The PDK used here is IHP SG13G2 with a modified .lib file: the timing, capacitance and power values were changed, while the .lef, .gds and wire RC files are unchanged. All results below are for the modified .lib, and differ from what the original PDK gives.

File: config.mk
export PLATFORM = ihp-sg13g2
export DESIGN_NAME = tt_proj_sel_ctrl
export DESIGN_NICKNAME = d
export VERILOG_FILES = /design/src/rtl/tt_proj_sel_ctrl.sv
export SDC_FILE = /design/constraint.sdc
export NUM_CORES = 1
export LEC_CHECK = 0
export BUFFER_PORTS_ARGS = -buffer_cell sg13g2_buf_4
export CORE_UTILIZATION = 35
export CTS_BUF_LIST = sg13g2_buf_8
export CTS_CLUSTER_DIAMETER = 120
export CTS_CLUSTER_SIZE = 5
export DETAILED_ROUTE_END_ITERATION = 16
export LIB_FILES = /design/modified/sg13g2_stdcell_typ_1p20V_25C.lib
export PLACE_DENSITY = 0.62
export SLEW_MARGIN = 20
export SYNTH_ARGS = -nofsm -noshare
export SYNTH_HDL_FRONTEND = slang
export SYNTH_SLANG_ARGS = --single-unit
File: constraint.sdc
create_clock -name i_clk -period 2.3 [get_ports i_clk]
set_clock_uncertainty 0.05 [all_clocks]
set_input_delay 0.115 -clock i_clk [delete_from_list [all_inputs] [get_ports i_clk]]
set_output_delay 0.115 -clock i_clk [all_outputs]
set_load 0.02 [all_outputs]
File: src/rtl/tt_proj_sel_ctrl.sv
// tt_proj_sel_ctrl: sequences the one-hot project enable and shared project reset through reset, gap and release phases.
module tt_proj_sel_ctrl #(
    parameter int N_PROJ  = 24,
    parameter int ADDR_W  = 5,
    parameter int RST_CYC = 4,
    parameter int GAP_CYC = 2
) (
    input  logic              i_clk,
    input  logic              i_rst,
    input  logic              i_sel_valid,
    input  logic [ADDR_W-1:0] i_sel_addr,
    output logic              o_sel_ready,
    output logic [N_PROJ-1:0] o_ena,
    output logic              o_proj_rst_n,
    output logic [ADDR_W-1:0] o_cur_addr,
    output logic              o_cur_valid,
    output logic              o_done
);
    typedef enum logic [2:0] {S_IDLE, S_OLD_RST, S_GAP, S_NEW_RST, S_ACTIVE} state_t;
    localparam logic [7:0] RST_LD = 8'(RST_CYC - 1);
    localparam logic [7:0] GAP_LD = 8'(GAP_CYC - 1);
    localparam logic [ADDR_W:0] N_LIM = (ADDR_W+1)'(N_PROJ);

    state_t              r_state, w_nxt_state;
    logic [7:0]          r_cnt, w_nxt_cnt;
    logic [ADDR_W-1:0]   r_target, w_nxt_target;
    logic [N_PROJ-1:0]   r_ena, w_nxt_ena;
    logic                r_prst_n, w_nxt_prst_n;
    logic [ADDR_W-1:0]   r_cur_addr, w_nxt_cur_addr;
    logic                r_cur_valid, w_nxt_cur_valid;
    logic                r_done, w_nxt_done;
    logic                w_accept, w_sel_ok, w_tgt_ok, w_cnt_zero;

    assign o_sel_ready  = (r_state == S_IDLE) || (r_state == S_ACTIVE);
    assign o_ena        = r_ena;
    assign o_proj_rst_n = r_prst_n;
    assign o_cur_addr   = r_cur_addr;
    assign o_cur_valid  = r_cur_valid;
    assign o_done       = r_done;

    always_comb begin
        w_accept        = i_sel_valid && o_sel_ready;
        w_sel_ok        = {1'b0, i_sel_addr} < N_LIM;
        w_tgt_ok        = {1'b0, r_target} < N_LIM;
        w_cnt_zero      = r_cnt == 8'd0;
        w_nxt_state     = r_state;
        w_nxt_cnt       = w_cnt_zero ? r_cnt : r_cnt - 8'd1;
        w_nxt_target    = r_target;
        w_nxt_ena       = r_ena;
        w_nxt_prst_n    = r_prst_n;
        w_nxt_cur_addr  = r_cur_addr;
        w_nxt_cur_valid = r_cur_valid;
        w_nxt_done      = 1'b0;
        case (r_state)
            S_IDLE: if (w_accept) begin
                w_nxt_target = i_sel_addr;
                if (w_sel_ok) begin
                    w_nxt_state     = S_NEW_RST;
                    w_nxt_cnt       = RST_LD;
                    w_nxt_ena       = N_PROJ'(1) << i_sel_addr;
                    w_nxt_prst_n    = 1'b0;
                    w_nxt_cur_addr  = i_sel_addr;
                    w_nxt_cur_valid = 1'b1;
                end else begin
                    w_nxt_done = 1'b1;
                end
            end
            S_OLD_RST: if (w_cnt_zero) begin
                w_nxt_state     = S_GAP;
                w_nxt_cnt       = GAP_LD;
                w_nxt_ena       = '0;
                w_nxt_cur_valid = 1'b0;
            end
            // the gap always separates old and new enables, even for the same address
            S_GAP: if (w_cnt_zero) begin
                if (w_tgt_ok) begin
                    w_nxt_state     = S_NEW_RST;
                    w_nxt_cnt       = RST_LD;
                    w_nxt_ena       = N_PROJ'(1) << r_target;
                    w_nxt_cur_addr  = r_target;
                    w_nxt_cur_valid = 1'b1;
                end else begin
                    w_nxt_state = S_IDLE;
                    w_nxt_done  = 1'b1;
                end
            end
            S_NEW_RST: if (w_cnt_zero) begin
                w_nxt_state  = S_ACTIVE;
                w_nxt_prst_n = 1'b1;
                w_nxt_done   = 1'b1;
            end
            S_ACTIVE: if (w_accept) begin
                w_nxt_state  = S_OLD_RST;
                w_nxt_cnt    = RST_LD;
                w_nxt_target = i_sel_addr;
                w_nxt_prst_n = 1'b0;
            end
            default: w_nxt_state = S_IDLE;
        endcase
    end

    always_ff @(posedge i_clk) begin
        if (i_rst) begin
            r_state     <= S_IDLE;
            r_cnt       <= '0;
            r_target    <= '0;
            r_ena       <= '0;
            r_prst_n    <= 1'b0;
            r_cur_addr  <= '0;
            r_cur_valid <= 1'b0;
            r_done      <= 1'b0;
        end else begin
            r_state     <= w_nxt_state;
            r_cnt       <= w_nxt_cnt;
            r_target    <= w_nxt_target;
            r_ena       <= w_nxt_ena;
            r_prst_n    <= w_nxt_prst_n;
            r_cur_addr  <= w_nxt_cur_addr;
            r_cur_valid <= w_nxt_cur_valid;
            r_done      <= w_nxt_done;
        end
    end
endmodule

File: ihp-sg13g2_excerpts/config.mk
# Excerpt of ihp-sg13g2/config.mk
# A value set with ?= is a default, which the design's own settings replace.
export DONT_USE_CELLS += \
sg13g2_lgcp_1 \
sg13g2_sighold \
sg13g2_slgcp_1 \
sg13g2_dfrbp_2
export CORE_MARGIN ?= 17.5
export PLACE_DENSITY ?= 0.65
export MIN_ROUTING_LAYER    ?= Metal2
export MAX_ROUTING_LAYER    ?= Metal5
File: ihp-sg13g2_excerpts/tech.lef
# Excerpt of ihp-sg13g2/lef/sg13g2_tech.lef
LAYER Metal1
  TYPE ROUTING ;
  DIRECTION HORIZONTAL ;
  PITCH 0.42 ;
  WIDTH 0.16 ;
END Metal1
LAYER Metal2
  TYPE ROUTING ;
  DIRECTION VERTICAL ;
  PITCH 0.48 ;
  WIDTH 0.20 ;
END Metal2
LAYER Metal3
  TYPE ROUTING ;
  DIRECTION HORIZONTAL ;
  PITCH 0.42 ;
  WIDTH 0.20 ;
END Metal3
LAYER Metal4
  TYPE ROUTING ;
  DIRECTION VERTICAL ;
  PITCH 0.48 ;
  WIDTH 0.20 ;
END Metal4
LAYER Metal5
  TYPE ROUTING ;
  DIRECTION HORIZONTAL ;
  PITCH 0.42 ;
  WIDTH 0.20 ;
END Metal5
# Excerpt of ihp-sg13g2/lef/sg13g2_stdcell.lef
SITE CoreSite
  CLASS CORE ;
  SIZE 0.48 BY 3.78 ;
END CoreSite
File: ihp-sg13g2_excerpts/setRC.tcl
# Excerpt of ihp-sg13g2/setRC.tcl
# Resistance in kohm and capacitance in pF, per um of wire. Final timing uses extracted values instead.
set_layer_rc -layer Metal2 -resistance 2.53519E-03 -capacitance 1.69121E-04
set_layer_rc -layer Metal3 -resistance 1.54329E-03 -capacitance 1.82832E-04
set_layer_rc -layer Metal4 -resistance 6.31424E-04 -capacitance 1.66454E-04
set_layer_rc -layer Metal5 -resistance 6.84051E-04 -capacitance 8.57431E-05
set_wire_rc -signal -resistance 2.07259E-03 -capacitance 1.73072E-04
set_wire_rc -clock -resistance 2.48603E-03 -capacitance 1.44812E-04
File: ihp-sg13g2_excerpts/modified/cells.lib
/* modified .lib: these are not the original PDK's values */
/* An excerpt, not the whole library; the values are the modified ones that the flow read. It holds,
   for a selection of cell families, the type with the most instances after synthesis of run 1. It
   also covers part of the worst setup path after layout of run 1. Delay tables are given for some
   arcs of that path, cut to the rows and columns near its slews and loads. Where several tables fit
   an arc's edges, the slowest sets its delay; tables that set no delay on this path are left out.
   The other tables are samples, cut to their first index points. Everything else is left out. */
/* /design/modified/sg13g2_stdcell_typ_1p20V_25C.lib (modified) */
library (sg13g2_stdcell_typ_1p20V_25C) {
  delay_model : table_lookup;
  capacitive_load_unit (1,pf);
  leakage_power_unit : "1pW";
  time_unit : "1ns";
  voltage_unit : "1V";
  input_threshold_pct_fall : 50;
  input_threshold_pct_rise : 50;
  nom_voltage : 1.2;
  output_threshold_pct_fall : 50;
  output_threshold_pct_rise : 50;
  slew_lower_threshold_pct_fall : 20;
  slew_lower_threshold_pct_rise : 20;
  slew_upper_threshold_pct_fall : 80;
  slew_upper_threshold_pct_rise : 80;
  power_lut_template (POWER_7x7ds1) {
    variable_1 : input_transition_time;
    variable_2 : total_output_net_capacitance;
  }
  lu_table_template (TIMING_DELAY_7x7ds1) {
    variable_1 : input_net_transition;
    variable_2 : total_output_net_capacitance;
  }
  power_lut_template (passive_POWER_7x1ds1) {
    variable_1 : input_transition_time;
  }
  cell (sg13g2_a21oi_1) {
    area : 9.072;
    cell_leakage_power : 222.085;
    pin (Y) {
      direction : "output";
      function : "!((A1*A2)+B1)";
      max_capacitance : 0.3;
    }
    pin (A1) {
      direction : "input";
      capacitance : 0.00412907;
      rise_capacitance : 0.00409071;
      fall_capacitance : 0.00416743;
    }
    pin (A2) {
      direction : "input";
      capacitance : 0.0041778;
      rise_capacitance : 0.00424127;
      fall_capacitance : 0.00411433;
    }
    pin (B1) {
      direction : "input";
      capacitance : 0.00394326;
      rise_capacitance : 0.00403986;
      fall_capacitance : 0.00384667;
    }
  }
  cell (sg13g2_a221oi_1) {
    area : 14.5152;
    pin (Y) {
      direction : "output";
      function : "!((A1*A2)+(B1*B2)+C1)";
      max_capacitance : 0.3;
      timing () {
        related_pin : "B2";
        timing_sense : negative_unate;
        timing_type : combinational;
        when : "(A1 * !A2 * B1 * !C1)";
        cell_rise (TIMING_DELAY_7x7ds1) {
          index_1 ("0.0186, 0.0966, 0.174, 0.3294");
          index_2 ("0.001, 0.0234");
          values ( \
            "0.163151, 0.466488", \
            "0.207126, 0.513137", \
            "0.239383, 0.553798", \
            "0.28889, 0.632303" \
          );
        }
      }
    }
    pin (A1) {
      direction : "input";
      capacitance : 0.00406417;
      rise_capacitance : 0.00402951;
      fall_capacitance : 0.00409883;
    }
    pin (A2) {
      direction : "input";
      capacitance : 0.00411338;
      rise_capacitance : 0.00417954;
      fall_capacitance : 0.00404724;
    }
    pin (B1) {
      direction : "input";
      capacitance : 0.00400661;
      rise_capacitance : 0.00399521;
      fall_capacitance : 0.004018;
    }
    pin (B2) {
      direction : "input";
      capacitance : 0.00413821;
      rise_capacitance : 0.00422679;
      fall_capacitance : 0.00404964;
    }
    pin (C1) {
      direction : "input";
      capacitance : 0.00391258;
      rise_capacitance : 0.00401872;
      fall_capacitance : 0.00380645;
    }
  }
  cell (sg13g2_a22oi_1) {
    area : 10.8486;
    pin (Y) {
      direction : "output";
      function : "!((A1*A2)+(B1*B2))";
      max_capacitance : 0.3;
      timing () {
        related_pin : "B2";
        timing_sense : negative_unate;
        timing_type : combinational;
        when : "(A1 * !A2)";
        cell_fall (TIMING_DELAY_7x7ds1) {
          index_1 ("0.0186, 0.0966, 0.174");
          index_2 ("0.001, 0.0234");
          values ( \
            "0.0525961, 0.195332", \
            "0.0909725, 0.259037", \
            "0.112752, 0.313921" \
          );
        }
      }
    }
    pin (A1) {
      direction : "input";
      capacitance : 0.00425195;
      rise_capacitance : 0.00422038;
      fall_capacitance : 0.00428351;
    }
    pin (A2) {
      direction : "input";
      capacitance : 0.0042411;
      rise_capacitance : 0.00431147;
      fall_capacitance : 0.00417073;
    }
    pin (B1) {
      direction : "input";
      capacitance : 0.00416188;
      rise_capacitance : 0.00434982;
      fall_capacitance : 0.00397396;
    }
    pin (B2) {
      direction : "input";
      capacitance : 0.00413108;
      rise_capacitance : 0.00421794;
      fall_capacitance : 0.00404424;
    }
  }
  cell (sg13g2_and3_1) {
    area : 12.7008;
    cell_leakage_power : 222.926;
    pin (X) {
      direction : "output";
      function : "(A*B*C)";
      max_capacitance : 0.3;
      timing () {
        related_pin : "A";
        timing_sense : positive_unate;
        timing_type : combinational;
        cell_rise (TIMING_DELAY_7x7ds1) {
          index_1 ("0.0186, 0.0966, 0.174");
          index_2 ("0.001, 0.0234");
          values ( \
            "0.14474, 0.266468", \
            "0.195937, 0.318487", \
            "0.233207, 0.358228" \
          );
        }
      }
    }
    pin (A) {
      direction : "input";
      capacitance : 0.00281465;
      rise_capacitance : 0.00280675;
      fall_capacitance : 0.00282254;
    }
    pin (B) {
      direction : "input";
      capacitance : 0.002791;
      rise_capacitance : 0.00283775;
      fall_capacitance : 0.00274424;
    }
    pin (C) {
      direction : "input";
      capacitance : 0.00279995;
      rise_capacitance : 0.00286004;
      fall_capacitance : 0.00273987;
    }
  }
  cell (sg13g2_buf_1) {
    area : 7.2576;
    cell_leakage_power : 204.086;
    pin (X) {
      direction : "output";
      function : "A";
      max_capacitance : 0.3;
      timing () {
        related_pin : "A";
        timing_sense : positive_unate;
        timing_type : combinational;
        cell_rise (TIMING_DELAY_7x7ds1) {
          index_1 ("0.0966, 0.174, 0.3294");
          index_2 ("0.001, 0.0234");
          values ( \
            "0.156821, 0.282041", \
            "0.196159, 0.322772", \
            "0.251196, 0.383111" \
          );
        }
      }
    }
    pin (A) {
      direction : "input";
      capacitance : 0.00224076;
      rise_capacitance : 0.0022698;
      fall_capacitance : 0.00221171;
    }
  }
  cell (sg13g2_dfrbpq_1) {
    area : 48.9888;
    cell_leakage_power : 975.086;
    pin (Q) {
      direction : "output";
      function : "IQ";
      max_capacitance : 0.3;
    }
    pin (CLK) {
      direction : "input";
      capacitance : 0.00304665;
      rise_capacitance : 0.00326629;
      fall_capacitance : 0.0027904;
      internal_power () {
        rise_power (passive_POWER_7x1ds1) {
          index_1 ("0.0186, 0.0966");
          values ( \
            "0.0115991, 0.0111935" \
          );
        }
      }
    }
    pin (D) {
      direction : "input";
      capacitance : 0.00156158;
      rise_capacitance : 0.00155048;
      fall_capacitance : 0.00157269;
    }
    pin (RESET_B) {
      direction : "input";
      capacitance : 0.00559533;
      rise_capacitance : 0.00560625;
      fall_capacitance : 0.00558622;
    }
    ff (IQ,IQN) {
      clear : "RESET_B'";
      clocked_on : "CLK";
      next_state : "D";
    }
  }
  cell (sg13g2_dfrbpq_2) {
    area : 50.8032;
    pin (Q) {
      direction : "output";
      function : "IQ";
      max_capacitance : 0.6;
      timing () {
        related_pin : "CLK";
        timing_sense : non_unate;
        timing_type : rising_edge;
        cell_rise (TIMING_DELAY_7x7ds1) {
          index_1 ("0.0186, 0.0966, 0.174");
          index_2 ("0.001, 0.0468");
          values ( \
            "0.23782, 0.339728", \
            "0.29114, 0.393035", \
            "0.327615, 0.429488" \
          );
        }
      }
    }
    pin (CLK) {
      direction : "input";
      capacitance : 0.00305697;
      rise_capacitance : 0.00327698;
      fall_capacitance : 0.00280028;
    }
    pin (D) {
      direction : "input";
      capacitance : 0.00156561;
      rise_capacitance : 0.00155466;
      fall_capacitance : 0.00157656;
    }
    pin (RESET_B) {
      direction : "input";
      capacitance : 0.00564379;
      rise_capacitance : 0.00565519;
      fall_capacitance : 0.0056343;
    }
    ff (IQ,IQN) {
      clear : "RESET_B'";
      clocked_on : "CLK";
      next_state : "D";
    }
  }
  cell (sg13g2_inv_1) {
    area : 5.4432;
    cell_leakage_power : 72.4537;
    pin (Y) {
      direction : "output";
      function : "!(A)";
      max_capacitance : 0.3;
      timing () {
        related_pin : "A";
        timing_sense : negative_unate;
        timing_type : combinational;
        cell_rise (TIMING_DELAY_7x7ds1) {
          index_1 ("0.0186, 0.0966, 0.174");
          index_2 ("0.001, 0.0234");
          values ( \
            "0.0339318, 0.14008", \
            "0.0657251, 0.210175", \
            "0.0816078, 0.265699" \
          );
        }
      }
    }
    pin (A) {
      direction : "input";
      capacitance : 0.00361299;
      rise_capacitance : 0.00367819;
      fall_capacitance : 0.00354779;
    }
  }
  cell (sg13g2_mux2_1) {
    area : 18.144;
    cell_leakage_power : 386.752;
    pin (X) {
      direction : "output";
      function : "(!S*A0)+(S*A1)";
      max_capacitance : 0.3;
      timing () {
        related_pin : "A0";
        timing_sense : positive_unate;
        timing_type : combinational;
        cell_rise (TIMING_DELAY_7x7ds1) {
          index_1 ("0.0186, 0.0966");
          index_2 ("0.001, 0.0234, 0.039");
          values ( \
            "0.146971, 0.278346, 0.360924", \
            "0.213037, 0.345031, 0.427788" \
          );
        }
      }
    }
    pin (A0) {
      direction : "input";
      capacitance : 0.00289177;
      rise_capacitance : 0.00293593;
      fall_capacitance : 0.0028476;
    }
    pin (A1) {
      direction : "input";
      capacitance : 0.00299999;
      rise_capacitance : 0.00304398;
      fall_capacitance : 0.00295601;
    }
    pin (S) {
      direction : "input";
      capacitance : 0.00525232;
      rise_capacitance : 0.00530045;
      fall_capacitance : 0.00520419;
    }
  }
  cell (sg13g2_nand2_2) {
    area : 10.8864;
    pin (Y) {
      direction : "output";
      function : "!(A*B)";
      max_capacitance : 0.6;
      timing () {
        related_pin : "B";
        timing_sense : negative_unate;
        timing_type : combinational;
        cell_fall (TIMING_DELAY_7x7ds1) {
          index_1 ("0.3294, 0.6408, 1.263");
          index_2 ("0.001, 0.0468");
          values ( \
            "0.129408, 0.375181", \
            "0.161541, 0.49503", \
            "0.209028, 0.673097" \
          );
        }
      }
    }
    pin (A) {
      direction : "input";
      capacitance : 0.00738094;
      rise_capacitance : 0.00750317;
      fall_capacitance : 0.00725872;
    }
    pin (B) {
      direction : "input";
      capacitance : 0.00754133;
      rise_capacitance : 0.00785705;
      fall_capacitance : 0.00722561;
    }
  }
  cell (sg13g2_nand3_1) {
    area : 9.072;
    cell_leakage_power : 197.909;
    pin (Y) {
      direction : "output";
      function : "!(A*B*C)";
      max_capacitance : 0.3;
      internal_power () {
        related_pin : "C";
        rise_power (POWER_7x7ds1) {
          index_1 ("0.0186, 0.0966, 0.174");
          index_2 ("0.001, 0.0234, 0.039");
          values ( \
            "0.00374868, 0.00376767, 0.00370453", \
            "0.00341027, 0.00359761, 0.00358837", \
            "0.00350573, 0.00350771, 0.00355837" \
          );
        }
      }
    }
    pin (A) {
      direction : "input";
      capacitance : 0.0038013;
      rise_capacitance : 0.00384878;
      fall_capacitance : 0.00375382;
    }
    pin (B) {
      direction : "input";
      capacitance : 0.00397253;
      rise_capacitance : 0.00411168;
      fall_capacitance : 0.00383337;
    }
    pin (C) {
      direction : "input";
      capacitance : 0.0039325;
      rise_capacitance : 0.00409233;
      fall_capacitance : 0.00377268;
    }
  }
  cell (sg13g2_nor2b_2) {
    area : 12.7008;
    pin (Y) {
      direction : "output";
      function : "!(A+!B_N)";
      max_capacitance : 0.6;
      timing () {
        related_pin : "B_N";
        timing_sense : positive_unate;
        timing_type : combinational;
        cell_rise (TIMING_DELAY_7x7ds1) {
          index_1 ("0.0966, 0.174");
          index_2 ("0.001, 0.0468");
          values ( \
            "0.202856, 0.438701", \
            "0.246784, 0.484009" \
          );
        }
      }
    }
    pin (A) {
      direction : "input";
      capacitance : 0.00748658;
      rise_capacitance : 0.00769293;
      fall_capacitance : 0.00728024;
    }
    pin (B_N) {
      direction : "input";
      capacitance : 0.00353822;
      rise_capacitance : 0.00359703;
      fall_capacitance : 0.00347941;
    }
  }
  cell (sg13g2_nor3_1) {
    area : 9.072;
    cell_leakage_power : 173.053;
    pin (Y) {
      direction : "output";
      function : "!(A+B+C)";
      max_capacitance : 0.3;
    }
    pin (A) {
      direction : "input";
      capacitance : 0.00397449;
      rise_capacitance : 0.00392057;
      fall_capacitance : 0.0040284;
    }
    pin (B) {
      direction : "input";
      capacitance : 0.00398938;
      rise_capacitance : 0.0039767;
      fall_capacitance : 0.00400208;
    }
    pin (C) {
      direction : "input";
      capacitance : 0.00382636;
      rise_capacitance : 0.00392856;
      fall_capacitance : 0.00372417;
    }
  }
  cell (sg13g2_o21ai_1) {
    area : 9.072;
    cell_leakage_power : 271.01;
    pin (Y) {
      direction : "output";
      function : "!((A1+A2)*B1)";
      max_capacitance : 0.3;
      timing () {
        related_pin : "A1";
        timing_sense : negative_unate;
        timing_type : combinational;
        cell_rise (TIMING_DELAY_7x7ds1) {
          index_1 ("0.0966, 0.174, 0.3294");
          index_2 ("0.001, 0.0234");
          values ( \
            "0.139209, 0.373807", \
            "0.166271, 0.414297", \
            "0.204663, 0.488401" \
          );
        }
      }
      internal_power () {
        related_pin : "B1";
        rise_power (POWER_7x7ds1) {
          index_1 ("0.0186, 0.0966, 0.174");
          index_2 ("0.001, 0.0234, 0.039");
          values ( \
            "0.00291718, 0.00380181, 0.00378868", \
            "0.002653, 0.00339524, 0.00346237", \
            "0.00290841, 0.00314607, 0.00338095" \
          );
        }
      }
    }
    pin (A1) {
      direction : "input";
      capacitance : 0.00472017;
      rise_capacitance : 0.00484985;
      fall_capacitance : 0.00459049;
    }
    pin (A2) {
      direction : "input";
      capacitance : 0.00467684;
      rise_capacitance : 0.00493856;
      fall_capacitance : 0.00441512;
    }
    pin (B1) {
      direction : "input";
      capacitance : 0.00449348;
      rise_capacitance : 0.00461947;
      fall_capacitance : 0.0043675;
    }
  }
  cell (sg13g2_or2_1) {
    area : 9.072;
    cell_leakage_power : 219.449;
    pin (X) {
      direction : "output";
      function : "(A+B)";
      max_capacitance : 0.3;
      timing () {
        related_pin : "A";
        timing_sense : positive_unate;
        timing_type : combinational;
        cell_rise (TIMING_DELAY_7x7ds1) {
          index_1 ("0.0186, 0.0966, 0.174");
          index_2 ("0.001, 0.0234, 0.039");
          values ( \
            "0.060876, 0.132128, 0.179036", \
            "0.101013, 0.17283, 0.219795", \
            "0.126897, 0.199653, 0.246574" \
          );
        }
      }
    }
    pin (A) {
      direction : "input";
      capacitance : 0.00261688;
      rise_capacitance : 0.00260686;
      fall_capacitance : 0.00262688;
    }
    pin (B) {
      direction : "input";
      capacitance : 0.00243495;
      rise_capacitance : 0.0024899;
      fall_capacitance : 0.00237999;
    }
  }
  cell (sg13g2_tiehi) {
    area : 7.2576;
    cell_leakage_power : 117.874;
    pin (L_HI) {
      direction : "output";
      function : "1";
    }
  }
  cell (sg13g2_xnor2_1) {
    area : 14.5152;
    cell_leakage_power : 438.226;
    pin (Y) {
      direction : "output";
      function : "!(A^B)";
      max_capacitance : 0.3;
      timing () {
        related_pin : "A";
        timing_sense : non_unate;
        timing_type : combinational;
        cell_rise (TIMING_DELAY_7x7ds1) {
          index_1 ("0.0186, 0.0966, 0.174");
          index_2 ("0.001, 0.0234, 0.039");
          values ( \
            "0.107704, 0.369102, 0.547167", \
            "0.162237, 0.432794, 0.61158", \
            "0.196113, 0.487807, 0.668137" \
          );
        }
      }
    }
    pin (A) {
      direction : "input";
      capacitance : 0.0062964;
      rise_capacitance : 0.00633358;
      fall_capacitance : 0.00625923;
    }
    pin (B) {
      direction : "input";
      capacitance : 0.00569891;
      rise_capacitance : 0.00572276;
      fall_capacitance : 0.00567505;
    }
  }
}
The following results are with the modified .lib, not the original.
; Word-level counts from Yosys, hierarchy flattened
; Cells that the tools add are included.
[word_totals]
ff_bits = 48
in_bits = 8
elab_cells = 81
[op_classes]
add_sub_neg = 1
n_lt_le_gt_ge = 2
eq_ne = 11
shift = 2
n_mux = 44
n_reduce_logical = 13
[op_table]
columns = operator, count
row1 = 24-bit two-way mux, 5
row2 = 24-bit case mux with 3 select lines, 1
row3 = 8-bit two-way mux, 7
row4 = "1-bit by 5-bit left shift with 24-bit output, first input constant", 2
row5 = 8-bit case mux with 4 select lines, 1
row6 = 5-bit two-way mux, 4
row7 = 3-bit two-way mux, 6
row8 = 3-bit case mux with 5 select lines, 1
row9 = 1-bit two-way mux, 14
row10 = "2-bit inequality test, second input constant", 7
row11 = 6-bit AND reduction, 2
row12 = "5-bit less-than comparator, second input constant", 2
row13 = 5-bit case mux with 2 select lines, 1
row14 = 5-bit AND reduction, 2
row15 = 1-bit case mux with 3 select lines, 3
row16 = 8-bit zero test, 1
row17 = "8-bit by 1-bit subtractor with 8-bit output, second input constant", 1
row18 = "3-bit by 2-bit equality test with 1-bit output, second input constant", 2
row19 = 3-bit nonzero test, 2
row20 = "3-bit by 1-bit equality test with 1-bit output, second input constant", 1
row21 = "3-bit equality test, second input constant", 1
row22 = 3-bit zero test, 1
row23 = 2-bit two-way mux, 1
row24 = 2-bit AND reduction, 1
row25 = 4 further kinds, 4

; Logic depth before layout (Yosys ltp)
; Gate-level depths: netlist of run 1.
[depth]
word_depth = 5
mapped_depth = 9

; Worst setup path before layout of run 1
; Ideal clock, no wire load.
[synth_timing]
kind = reg2reg
start = reg r_state[0]
end = reg r_cur_addr[4], in the netlist o_cur_addr[4]
setup_ps = 219
arrival_time_ps = 1947
required_ps = 2031
setup_slack_ps = 84
path_stages_with_launch = 10
period_less_slack_ps = 2216
cell_sequence = dfrbpq_1 > buf_8 > or2_1 > inv_1 > and2_1 > buf_4 > a22oi_1 > buf_2 > nor2b_1 > nor3_1
[synth_via]
elab_chain_len = 5
elab_cells_between_ends = 12
cone_classes = eq/ne: 6 / mux: 1 / reduce/logical: 5
[synth_lines]
columns = item, line_no
row1 = from (decl), 24  ; state_t r_state, w_nxt_state;
row2 = from (signal assigned), 113  ; r_state <= w_nxt_state;
row3 = 3-bit equality test or 3-bit zero test (tied branches), 34  ; assign o_sel_ready = (r_state == S_IDLE) || (r_state == S_ACTIVE);
row4 = 1-bit logical OR (*), 34
row5 = via o_sel_ready, 12  ; output logic o_sel_ready,
row6 = 1-bit logical AND (*), 42  ; w_accept = i_sel_valid && o_sel_ready;
row7 = 2-bit inequality test (no source line) (*), -
row8 = 5-bit AND reduction (no source line) (*), -
row9 = to (signal assigned), 118  ; r_cur_addr <= w_nxt_cur_addr;
row10 = to (decl), 29  ; logic [ADDR_W-1:0] r_cur_addr, w_nxt_cur_addr;
; The timed path passes the listed nets; every way through them passes the cells marked *.
; A chain may end at the register's enable or synchronous reset.

; Final worst setup path of run 1
[layout_timing]
start = reg r_state[1]
end = reg r_ena[16], in the netlist o_ena[16]
[layout_via]
elab_chain_len = 5
elab_cells_between_ends = 14
cone_classes = eq/ne: 8 / mux: 1 / reduce/logical: 5
[layout_lines]
columns = item, line_no
row1 = 3-bit equality test or 3-bit zero test (tied branches), "34, 54"
row2 = 1-bit logical OR, 34
row3 = 1-bit logical AND, 42
row4 = 2-bit inequality test (no source line), -
row5 = 6-bit AND reduction (no source line), -
row6 = to (signal assigned), 116  ; r_ena <= w_nxt_ena;
row7 = to (decl), 27  ; logic [N_PROJ-1:0] r_ena, w_nxt_ena;
; Parallel ways exist; a longest one is shown, timed or not.

; Use of the excerpt's cells after synthesis of run 1
[synth_cells_by_type]
columns = lib_cell, count, area_um2
row1 = dfrbpq_1, 48, 2351.5
row2 = o21ai_1, 36, 326.6
row3 = nand3_1, 28, 254.0
row4 = a21oi_1, 15, 136.1
row5 = nor3_1, 14, 127.0
row6 = inv_1, 8, 43.5
row7 = buf_1, 7, 50.8
row8 = or2_1, 5, 45.4
row9 = mux2_1, 4, 72.6
row10 = a221oi_1, 4, 58.1
row11 = and3_1, 4, 50.8
row12 = xnor2_1, 3, 43.5
row13 = a22oi_1, 3, 32.5
row14 = nor2b_2, 1, 12.7
row15 = nand2_2, 1, 10.9
row16 = tiehi, 1, 7.3
row17 = other types (19), 82, 867.3
row18 = all cells, 264, 4490.5

; Cell delays on the worst setup path of the routed design of run 1
; Extracted parasitics: loads include the wires, and delays are computed at the effective capacitance, not at the whole load.
[layout_launch]
kind = reg2reg
launch_clock_arrival_ns = 0.3625
[layout_path_arcs]
columns = lib_cell, arc, edges, wire_delay_in_ns, input_transition_ns, load_cap_pF, arc_delay_ns, t_out_ns
row1 = dfrbpq_2, CLK to Q, rise to rise, 0.0000, 0.0598, 0.0342, 0.3395, 0.7020
row2 = nor2b_2, B_N to Y, rise to rise, 0.0004, 0.1135, 0.0255, 0.3385, 1.0409
row3 = buf_1, A to X, rise to rise, 0.0001, 0.2218, 0.0077, 0.2514, 1.2924
row4 = a22oi_1, B2 to Y, rise to fall, 0.0001, 0.0876, 0.0060, 0.1235, 1.4161
row5 = a221oi_1, B2 to Y, fall to rise, 0.0001, 0.1078, 0.0177, 0.4410, 1.8572
row6 = nand2_2, B to Y, rise to fall, 0.0002, 0.4238, 0.0259, 0.2871, 2.1444
row7 = o21ai_1, A1 to Y, fall to rise, 0.0004, 0.2066, 0.0047, 0.2169, 2.3618
[layout_capture]
arrival_time_ns = 2.3618
required_ns = 2.4032
setup_slack_ns = 0.0413

The following results are with the modified .lib, not the original.
==> results of run 1 <==
-- worst register-to-register path, stage by stage (launching register included) --
cell and delay [ps]:
dfrbpq_2 340, nor2b_2 340, buf_1 250, a22oi_1 120, a221oi_1 440, nand2_2 290
o21ai_1 220
-- state kept, by name, summed over array words and instances (netlist names) --
name	cells
o_cur_addr	5
o_cur_valid	1
o_done	1
o_ena	24
o_proj_rst_n	1
r_cnt	8
r_state	3
r_target	5
-- worst paths after layout --
kind / from / cells past startpoint / endpoint
setup / recovery: r_state[1] / 6 / o_ena[16]
hold / removal: i_sel_addr[2] / 3 / r_target[2]
setup reg to reg: r_state[1] / 6 / o_ena[16]
hold reg to reg: o_ena[2] / 2 / o_ena[2]
-- what timing repair did --
action | in CTS | in global routing
hold buffers | 1 | 0
setup endpoints to repair | 3 | 33
hold endpoints to repair | 1 | 0
setup buffers | 0 | 12
gates resized for setup | 1 | 24
pin swaps | 2 | 17
-- power by group --
part / switching (µW) / internal, µW
clock: 209 / 296
sequential: 84.2 / 1390
combinational: 697 / 658
-- cells by family (layout without fill, tap and decap cells) --
group | count (synthesis) | in the layout | share of synthesized area [%]
AOI/OAI and AO/OA | 64 | 64 | 14.0
buffers and inverters | 25 | 110 | 5.98
muxes | 4 | 4 | 1.62
DFF | 48 | 48 | 52.4
and+or+nand+nor | 119 | 119 | 24.9
xor gates and xnor gates | 3 | 3 | 0.970
other | 1 | 48 | 0.162
-- synth_stat cells (5+ instances only) --
library cell,n,area [µm²]
dfrbpq_1,48,2350
nand3_1,28,254
o21ai_1,36,327
nor2_1,13,94.3
nor3_1,14,127
inv_1,8,43.5
a21oi_1,15,136
nand2_1,23,167
buf_1,7,50.8
buf_8,5,118
nor2b_1,10,90.7
a21o_1,6,76.2
or2_1,5,45.4
-- metal layers --
layer	global-route usage (%)	vias up	share of wire, %
Metal4	0	0	4.1
Metal1	-	1182	-
Metal2	14.6	958	55
Metal5	0	-	0
Metal3	8.36	53	41
-- final cells by class --
| cell class | count | area share (%) |
|---|---|---|
| Sequential cell | 48 | 39.5 |
| Multi-Input combinational cell | 190 | 32.1 |
| Clock buffer | 9 | 3.55 |
| Timing Repair Buffer | 93 | 18.3 |
| Tie cell | 48 | 5.83 |
| Inverter | 8 | 0.758 |
-- cells in the final DEF (no fill, tap or decap), types with 2 or more instances in the layout --
| master | count |
|---|---|
| nor3_2 | 2 |
| a221oi_1 | 4 |
| buf_2 | 11 |
| and3_1 | 4 |
| o21ai_1 | 36 |
| nand2_2 | 5 |
| a21o_1 | 6 |
| a21oi_2 | 2 |
| dfrbpq_2 | 6 |
| nand2b_1 | 2 |
| nor2b_1 | 10 |
| nor3_1 | 12 |
| inv_1 | 7 |
| nor2_1 | 12 |
| tiehi | 48 |
| buf_8 | 15 |
| and2_1 | 3 |
| nand3_1 | 28 |
| nor4_2 | 4 |
| buf_1 | 35 |
| nand2_1 | 19 |
| buf_4 | 40 |
| xnor2_1 | 3 |
| or3_2 | 2 |
| mux2_1 | 4 |
| or2_1 | 5 |
| a22oi_1 | 3 |
| dfrbpq_1 | 42 |
| a21oi_1 | 13 |
-- metrics by stage --
step | util (%) | hold slack, ps | worst slack, ps
after floorplan | - | 244 | 84.4
after global placement | 45.1 | 394 | 29.7
after detailed placement | 45.1 | 396 | 24.8
after CTS | 47.0 | 32.8 | 6.11
after global routing | 48.4 | 34.8 | -152
final | 48.4 | 51.7 | 41.3
==> results.cfg, run 1 <==
[sta]
worst_slew_pin_slew_ps = 458
min_period_over_period_pct = 98.2
fin_setup_tns_ps = 0
finalHoldViolCount = 0
timing.slew.headroom_pct = 81.7
drv_fanout = 0
final-setup-viol-count = 0
finalWorstPathRequiredPeriod_ps = 2260
clock.fmax_ghz = 0.443
rsz0062_at_grt = yes
slew_violations = 0

[global_route]
grt_pass1_vias = 2214
grt_start_max_net_pins = 9
track_usage_pct = 5.56
grt_antenna_before_repair = 0
grt-ovfl-total = 0
grt_pass1_wl_um = 13700

[critical_path]
path_buf_inv = 1
cp_top_family = compound AO/OA/AOI/OAI gates
worst_path_largest_cell_delay_ps = 440
start_kind = register
cp.required_ps = 2400
reg2reg_slack_ps = 40
crit_slowest_cell = a221oi_1
cp-end-kind = register
cp.arrival_ps = 2360
cp_max_fo = 7
path_class = register to register
crit_chain = nor2b_2 > buf_1 > a22oi_1 > a221oi_1 > nand2_2 > o21ai_1

[power_and_ir_drop]
power_density_nw_per_um2 = 558
ir_worst_vdd_mv = 7.43
power_leakage_uw = 0.870
finalPower_uw = 3340

[drt]
drtAntennaViolNets = 0
first_pass_iters = 4
vias = 2193
post_drt_wl_per_cell_um = 22.3
wl_metal3_um = 3650
metal4_length_um = 362
drc = 0
avgViaCountPerCell = 5.54
wl_um = 8850
detail_route.iter0.violations = 118
wl_metal2_um = 4840

[cells_and_area]
final_area_um2 = 5980
multi_input_area_um2 = 1920
area.growth.synth_to_final_pct = 33.2
regArea_um2 = 2360
num_antenna_cells = 0
nets = 406
final_cells = 396
nFillCells = 731
drive_gt1_share_pct = 23.7

[clock_network]
worstSkewPairLatency_ps = 370
path_clk_slew_ps = 60
ctsHtreeMaxLevel = 3
cts-buffers-inserted = 9
clock_sinks = 48
clockRootBuffer = buf_8
cts_max_path_buffers = 2
cts_tree = built

[synthesis]
syn_area_per_cell_um2 = 17.0
synth-seq-cells = 48
synth-seq-area-share_pct = 52.4
synth_warnings = 1
netlist_instances = 264
ys_types = 35
synth_area_um2 = 4490
ys.flop_type = dfrbpq_1

[placed_design]
gp_congestion = 0.464
port_buffers = 40
place_hpwl_um = 6760
place_inst = 375
dpl_cell_area_um2 = 5580

[floorplanning]
start_util_pct = 36.3
die_x_um = 148
die_y_um = 148
die_area_um2 = 22000
taps = 0
core_area_um2 = 12400
rows = 29
pin_count = 41

[hold_path]
min_path_type = primary input to register

[run]
maxCapViolCount = 0

[outcome]
run_status = completed
No activity file was read; power rests on OpenSTA's default activity.
==> run 2: changes to the inputs <==
- PLACE_DENSITY: 0.62 -> 0.6
- clock period: 2.3 -> 2.4 ns (I/O delays scaled with it)
The following results are with the modified .lib, not the original.
==> results.cfg, run 2 (same netlist as run 1, synthesis figures left out) <==
[outcome]
run_status = completed

[critical_path]
cp.required_ps = 2510
cp-end-kind = register
crit_chain = buf_8 > or2_1 > a22oi_1 > a221oi_1 > nand2_1 > buf_8 > o21ai_1
cp.arrival_ps = 2450
crit_slowest_cell = a221oi_1
cp_common_cell = buf_8
start_kind = register
worst_path_largest_cell_delay_ps = 450
path_class = register to register
cp_max_fo = 7

[cells_and_area]
layout_commonest_cell = tiehi
area.growth.synth_to_final_pct = 33.5
final_area_um2 = 5990
nets = 405
final_cell_mix = tiehi (48), buf_4 (40), dfrbpq_1 (40), o21ai_1 (36), buf_1 (34)
num_antenna_cells = 0
largest_reg_flops = 24
drive_gt1_share_pct = 23.0

[drt]
drtAntennaViolNets = 0
wl_um = 8800
first_pass_iters = 4
drc = 0
metal4_length_um = 146
avgViaCountPerCell = 5.55
post_drt_wl_per_cell_um = 22.3
wl_metal3_um = 4290
wl_metal2_um = 4360
vias = 2194
detail_route.iter0.violations = 108

[sta]
slew_violations = 0
drv_fanout = 0
clock.fmax_ghz = 0.428
worst_slew_pin_slew_ps = 551
finalWorstPathRequiredPeriod_ps = 2340
min_period_over_period_pct = 97.4
final-setup-viol-count = 0
timing.slew.headroom_pct = 78.0
rsz0062_at_grt = yes
finalHoldViolCount = 0
final.hold.worst_slack_ps = 53.3

[power_and_ir_drop]
ir_worst_vdd_mv = 5.83
power_density_nw_per_um2 = 532
power_leakage_uw = 0.872

[placed_design]
gp_congestion = 0.468
dpl_cell_area_um2 = 5580
place_hpwl_um = 6680
port_buffers = 40

[floorplanning]
die_x_um = 148
taps = 0
die_y_um = 148
core_area_um2 = 12400
rows = 29
start_util_pct = 36.3
die_area_um2 = 22000
pin_count = 41

[global_route]
grt-ovfl-total = 0
grt_pass1_wl_um = 13900
track_usage_pct = 5.72
grt_pass1_vias = 2226
grt_start_max_net_pins = 9
grt_antenna_before_repair = 0

[clock_network]
clock_sinks = 48
cts_tree = built
worstSkewPairLatency_ps = 380
cts-buffers-inserted = 9
ctsHtreeMaxLevel = 3
path_clk_slew_ps = 60
cts_max_path_buffers = 2
clockRootBuffer = buf_8

[hold_path]
min_path_type = primary input to register

[run]
maxCapViolCount = 0
[run 2: cell count changes in the layout (fill, tap and decap cells not counted), sizes merged]
| cell | previous run | this run |
|---|---|---|
| buf | 101 | 100 |
[run 2: area by class of cell]
| cell class | instances | area [µm²] |
|---|---|---|
| Inverter | 8 | 47.2 |
| Timing Repair Buffer | 92 | 1130 |
| Sequential cell | 48 | 2370 |
| Clock buffer | 9 | 212 |
| Multi-Input combinational cell | 190 | 1890 |
| Fill cell | 720 | 6370 |
| Tie cell | 48 | 348 |
[run 2: critical path: cells and delay by family, from the launching register on]
kind / cells / cell delay [ps]
AO/OA/AOI/OAI: 3 / 900
flip-flops: 1 / 360
AND/OR/NAND/NOR: 2 / 360
buffers and inverters: 2 / 460
[run 2: where the power goes]
part	internal [µW]	switching [µW]	total, µW
sequential	1340	84.9	1420
clock	284	209	494
combinational	627	646	1270
total	2250	940	3190
[run 2: metrics by stage]
stage | TNS (ps) | instances | utilization (%) | setup WS, ps | power (µW)
finish | 0 | 395 | 48.5 | 61.6 | 3190
global route | -1170 | 395 | 48.5 | -114 | 3370
CTS | 0 | 385 | 47.1 | 3.21 | 3100
detailed placement | -444 | 373 | 45.1 | -63.2 | 2600
global placement | 0 | 373 | 45.1 | 5.99 | 2580
floorplan | 0 | 311 | - | 184 | 2300
[run 2: path summary, 6_finish.rpt]
kind	start	endpoint	slack, ps	cells after the start
worst min register to register	o_ena[23]	o_ena[23]	420	2
worst min-delay path	i_sel_addr[0]	r_target[0]	50	3
worst max-delay path	r_state[1]	o_ena[22]	60	7
worst max register to register	r_state[1]	o_ena[22]	60	7
[run 2: repair_timing]
action | in CTS | in global routing
hold buffers | 1 | 0
pin swaps | 3 | 13
setup buffers | 2 | 10
cloned | 0 | 0
gates resized for setup | 2 | 22
hold endpoints to repair | 1 | 0
setup endpoints to repair | 11 | 29
[run 2: per-layer routing]
metal	track usage [%]	vias up	part of all wire (%)
Metal1	-	1188	-
Metal2	13.6	973	50
Metal3	9.71	33	49
Metal4	0	0	1.7
Metal5	0	-	0
==> run 3: changes to the inputs <==
- HOLD_SLACK_MARGIN: not set -> 0.03
- RECOVER_POWER: not set -> 25
The following results are with the modified .lib, not the original.
==> results.cfg, run 3 (same netlist as run 1, synthesis figures left out) <==
[outcome]
run_status = completed

[placed_design]
gp_congestion = 0.468
port_buffers = 40
place_hpwl_um = 6680

[clock_network]
cts_max_path_buffers = 2
clock_sinks = 48
cts-buffers-inserted = 9
clockRootBuffer = buf_8
worstSkewPairLatency_ps = 380
cts_tree = built
path_clk_slew_ps = 60
ctsHtreeMaxLevel = 3

[drt]
drtAntennaViolNets = 0
avgViaCountPerCell = 5.51
metal4_length_um = 250
drc = 0
first_pass_iters = 4
detail_route.iter0.violations = 120
vias = 2181
wl_metal3_um = 4310
wl_metal2_um = 4190
wl_um = 8750
post_drt_wl_per_cell_um = 22.1
top_layer = Metal4

[floorplanning]
rows = 29
die_x_um = 148
taps = 0
die_y_um = 148
pin_count = 41
start_util_pct = 36.3
core_area_um2 = 12400
die_area_um2 = 22000

[critical_path]
cp-end-kind = register
cp.required_ps = 2510
path_class = register to register
cp_max_fo = 7
start_kind = register
cp.arrival_ps = 2470

[sta]
worst_slew_pin_slew_ps = 533
min_period_over_period_pct = 98.7
final-setup-viol-count = 0
slew_violations = 0
finalWorstPathRequiredPeriod_ps = 2370
clock.fmax_ghz = 0.422
finalHoldViolCount = 0
rsz0062_at_grt = yes
timing.slew.headroom_pct = 78.8
drv_fanout = 0

[global_route]
grt_pass1_wl_um = 13900
grt_pass1_vias = 2234
grt_antenna_before_repair = 0
track_usage_pct = 5.72
grt_start_max_net_pins = 9
grt-ovfl-total = 0

[power_and_ir_drop]
power_density_nw_per_um2 = 535
finalPower_uw = 3160
ir_worst_vdd_mv = 8.08
internal-power_uw = 2220
pwr-share-seq_pct = 44.9
p_switching_uw = 936
p_sw_share_pct = 29.6
p_clk_share_pct = 15.6
pwr-share-comb_pct = 39.5
power_leakage_uw = 0.876

[cells_and_area]
final_cell_mix = buf_1 (49), tiehi (48), dfrbpq_1 (40), o21ai_1 (36), nand3_1 (28)
num_antenna_cells = 0
final_util_pct = 47.7
drive_gt1_share_pct = 19.2
layout_commonest_cell = buf_1
area.growth.synth_to_final_pct = 31.4
nFillCells = 731
largest_reg_flops = 24
nets = 406

[run]
maxCapViolCount = 0

[hold_path]
min_path_type = primary input to register
## run 3: metal layers
layer,global-route usage [%],vias up
Metal4,0,0
Metal3,9.76,43
Metal5,0,-
Metal1,-,1192
Metal2,13.5,946
## run 3: cell type report
class / count / area (µm²) / share of cell area (%)
Inverter: 8 / 47.2 / 0.799
Timing Repair Buffer: 93 / 1040 / 17.6
Sequential cell: 48 / 2370 / 40.1
Clock buffer: 9 / 212 / 3.60
Multi-Input combinational cell: 190 / 1890 / 32.1
Tie cell: 48 / 348 / 5.90
## run 3: what timing repair did
item,4_1_cts,5_1_grt
setup endpoints to repair,11,29
endpoints found under the hold margin,2,0
hold buffers,2,0
gates resized for setup,2,22
setup buffers,2,10
pin swaps,3,14
## run 3: final timing paths
check | startpoint | slack [ps] | end | cells past startpoint
setup / recovery | r_state[1] | 30 | o_ena[22] | 7
hold reg to reg | o_ena[3] | 410 | o_ena[3] | 2
hold / removal | i_sel_addr[0] | 60 | r_target[0] | 3
setup reg to reg | r_state[1] | 30 | o_ena[22] | 7
## run 3: power groups by stage
stage               clock network, µW  logic (µW)  registers [µW]
floorplan                           0         848            1450
CTS                               511        1180            1410
detailed placement                  0        1160            1430
finish                            493        1250            1420
global route                      549        1360            1430
global placement                    0        1160            1430
## run 3: metrics by stage
stage | cell area [µm²] | instances | setup TNS [ps] | hold slack, ps | worst slack, ps
4_1_cts | 5840 | 386 | 0 | 35.5 | 3.21
3_5_place_dp | 5580 | 373 | -444 | 397 | -63.2
5_1_grt | 5900 | 396 | -1260 | 42.4 | -114
3_3_place_gp | 5580 | 373 | 0 | 393 | 5.99
2_1_floorplan | 4830 | 311 | 0 | 249 | 184
6_report | 5900 | 396 | 0 | 57.8 | 31.1
## run 3: critical path, stage by stage (launching register included)
cell and delay, ps:
dfrbpq_2 360, buf_8 210, or2_1 110, a22oi_1 300, a221oi_1 470, nand2_1 250, buf_8 260, o21ai_1 150
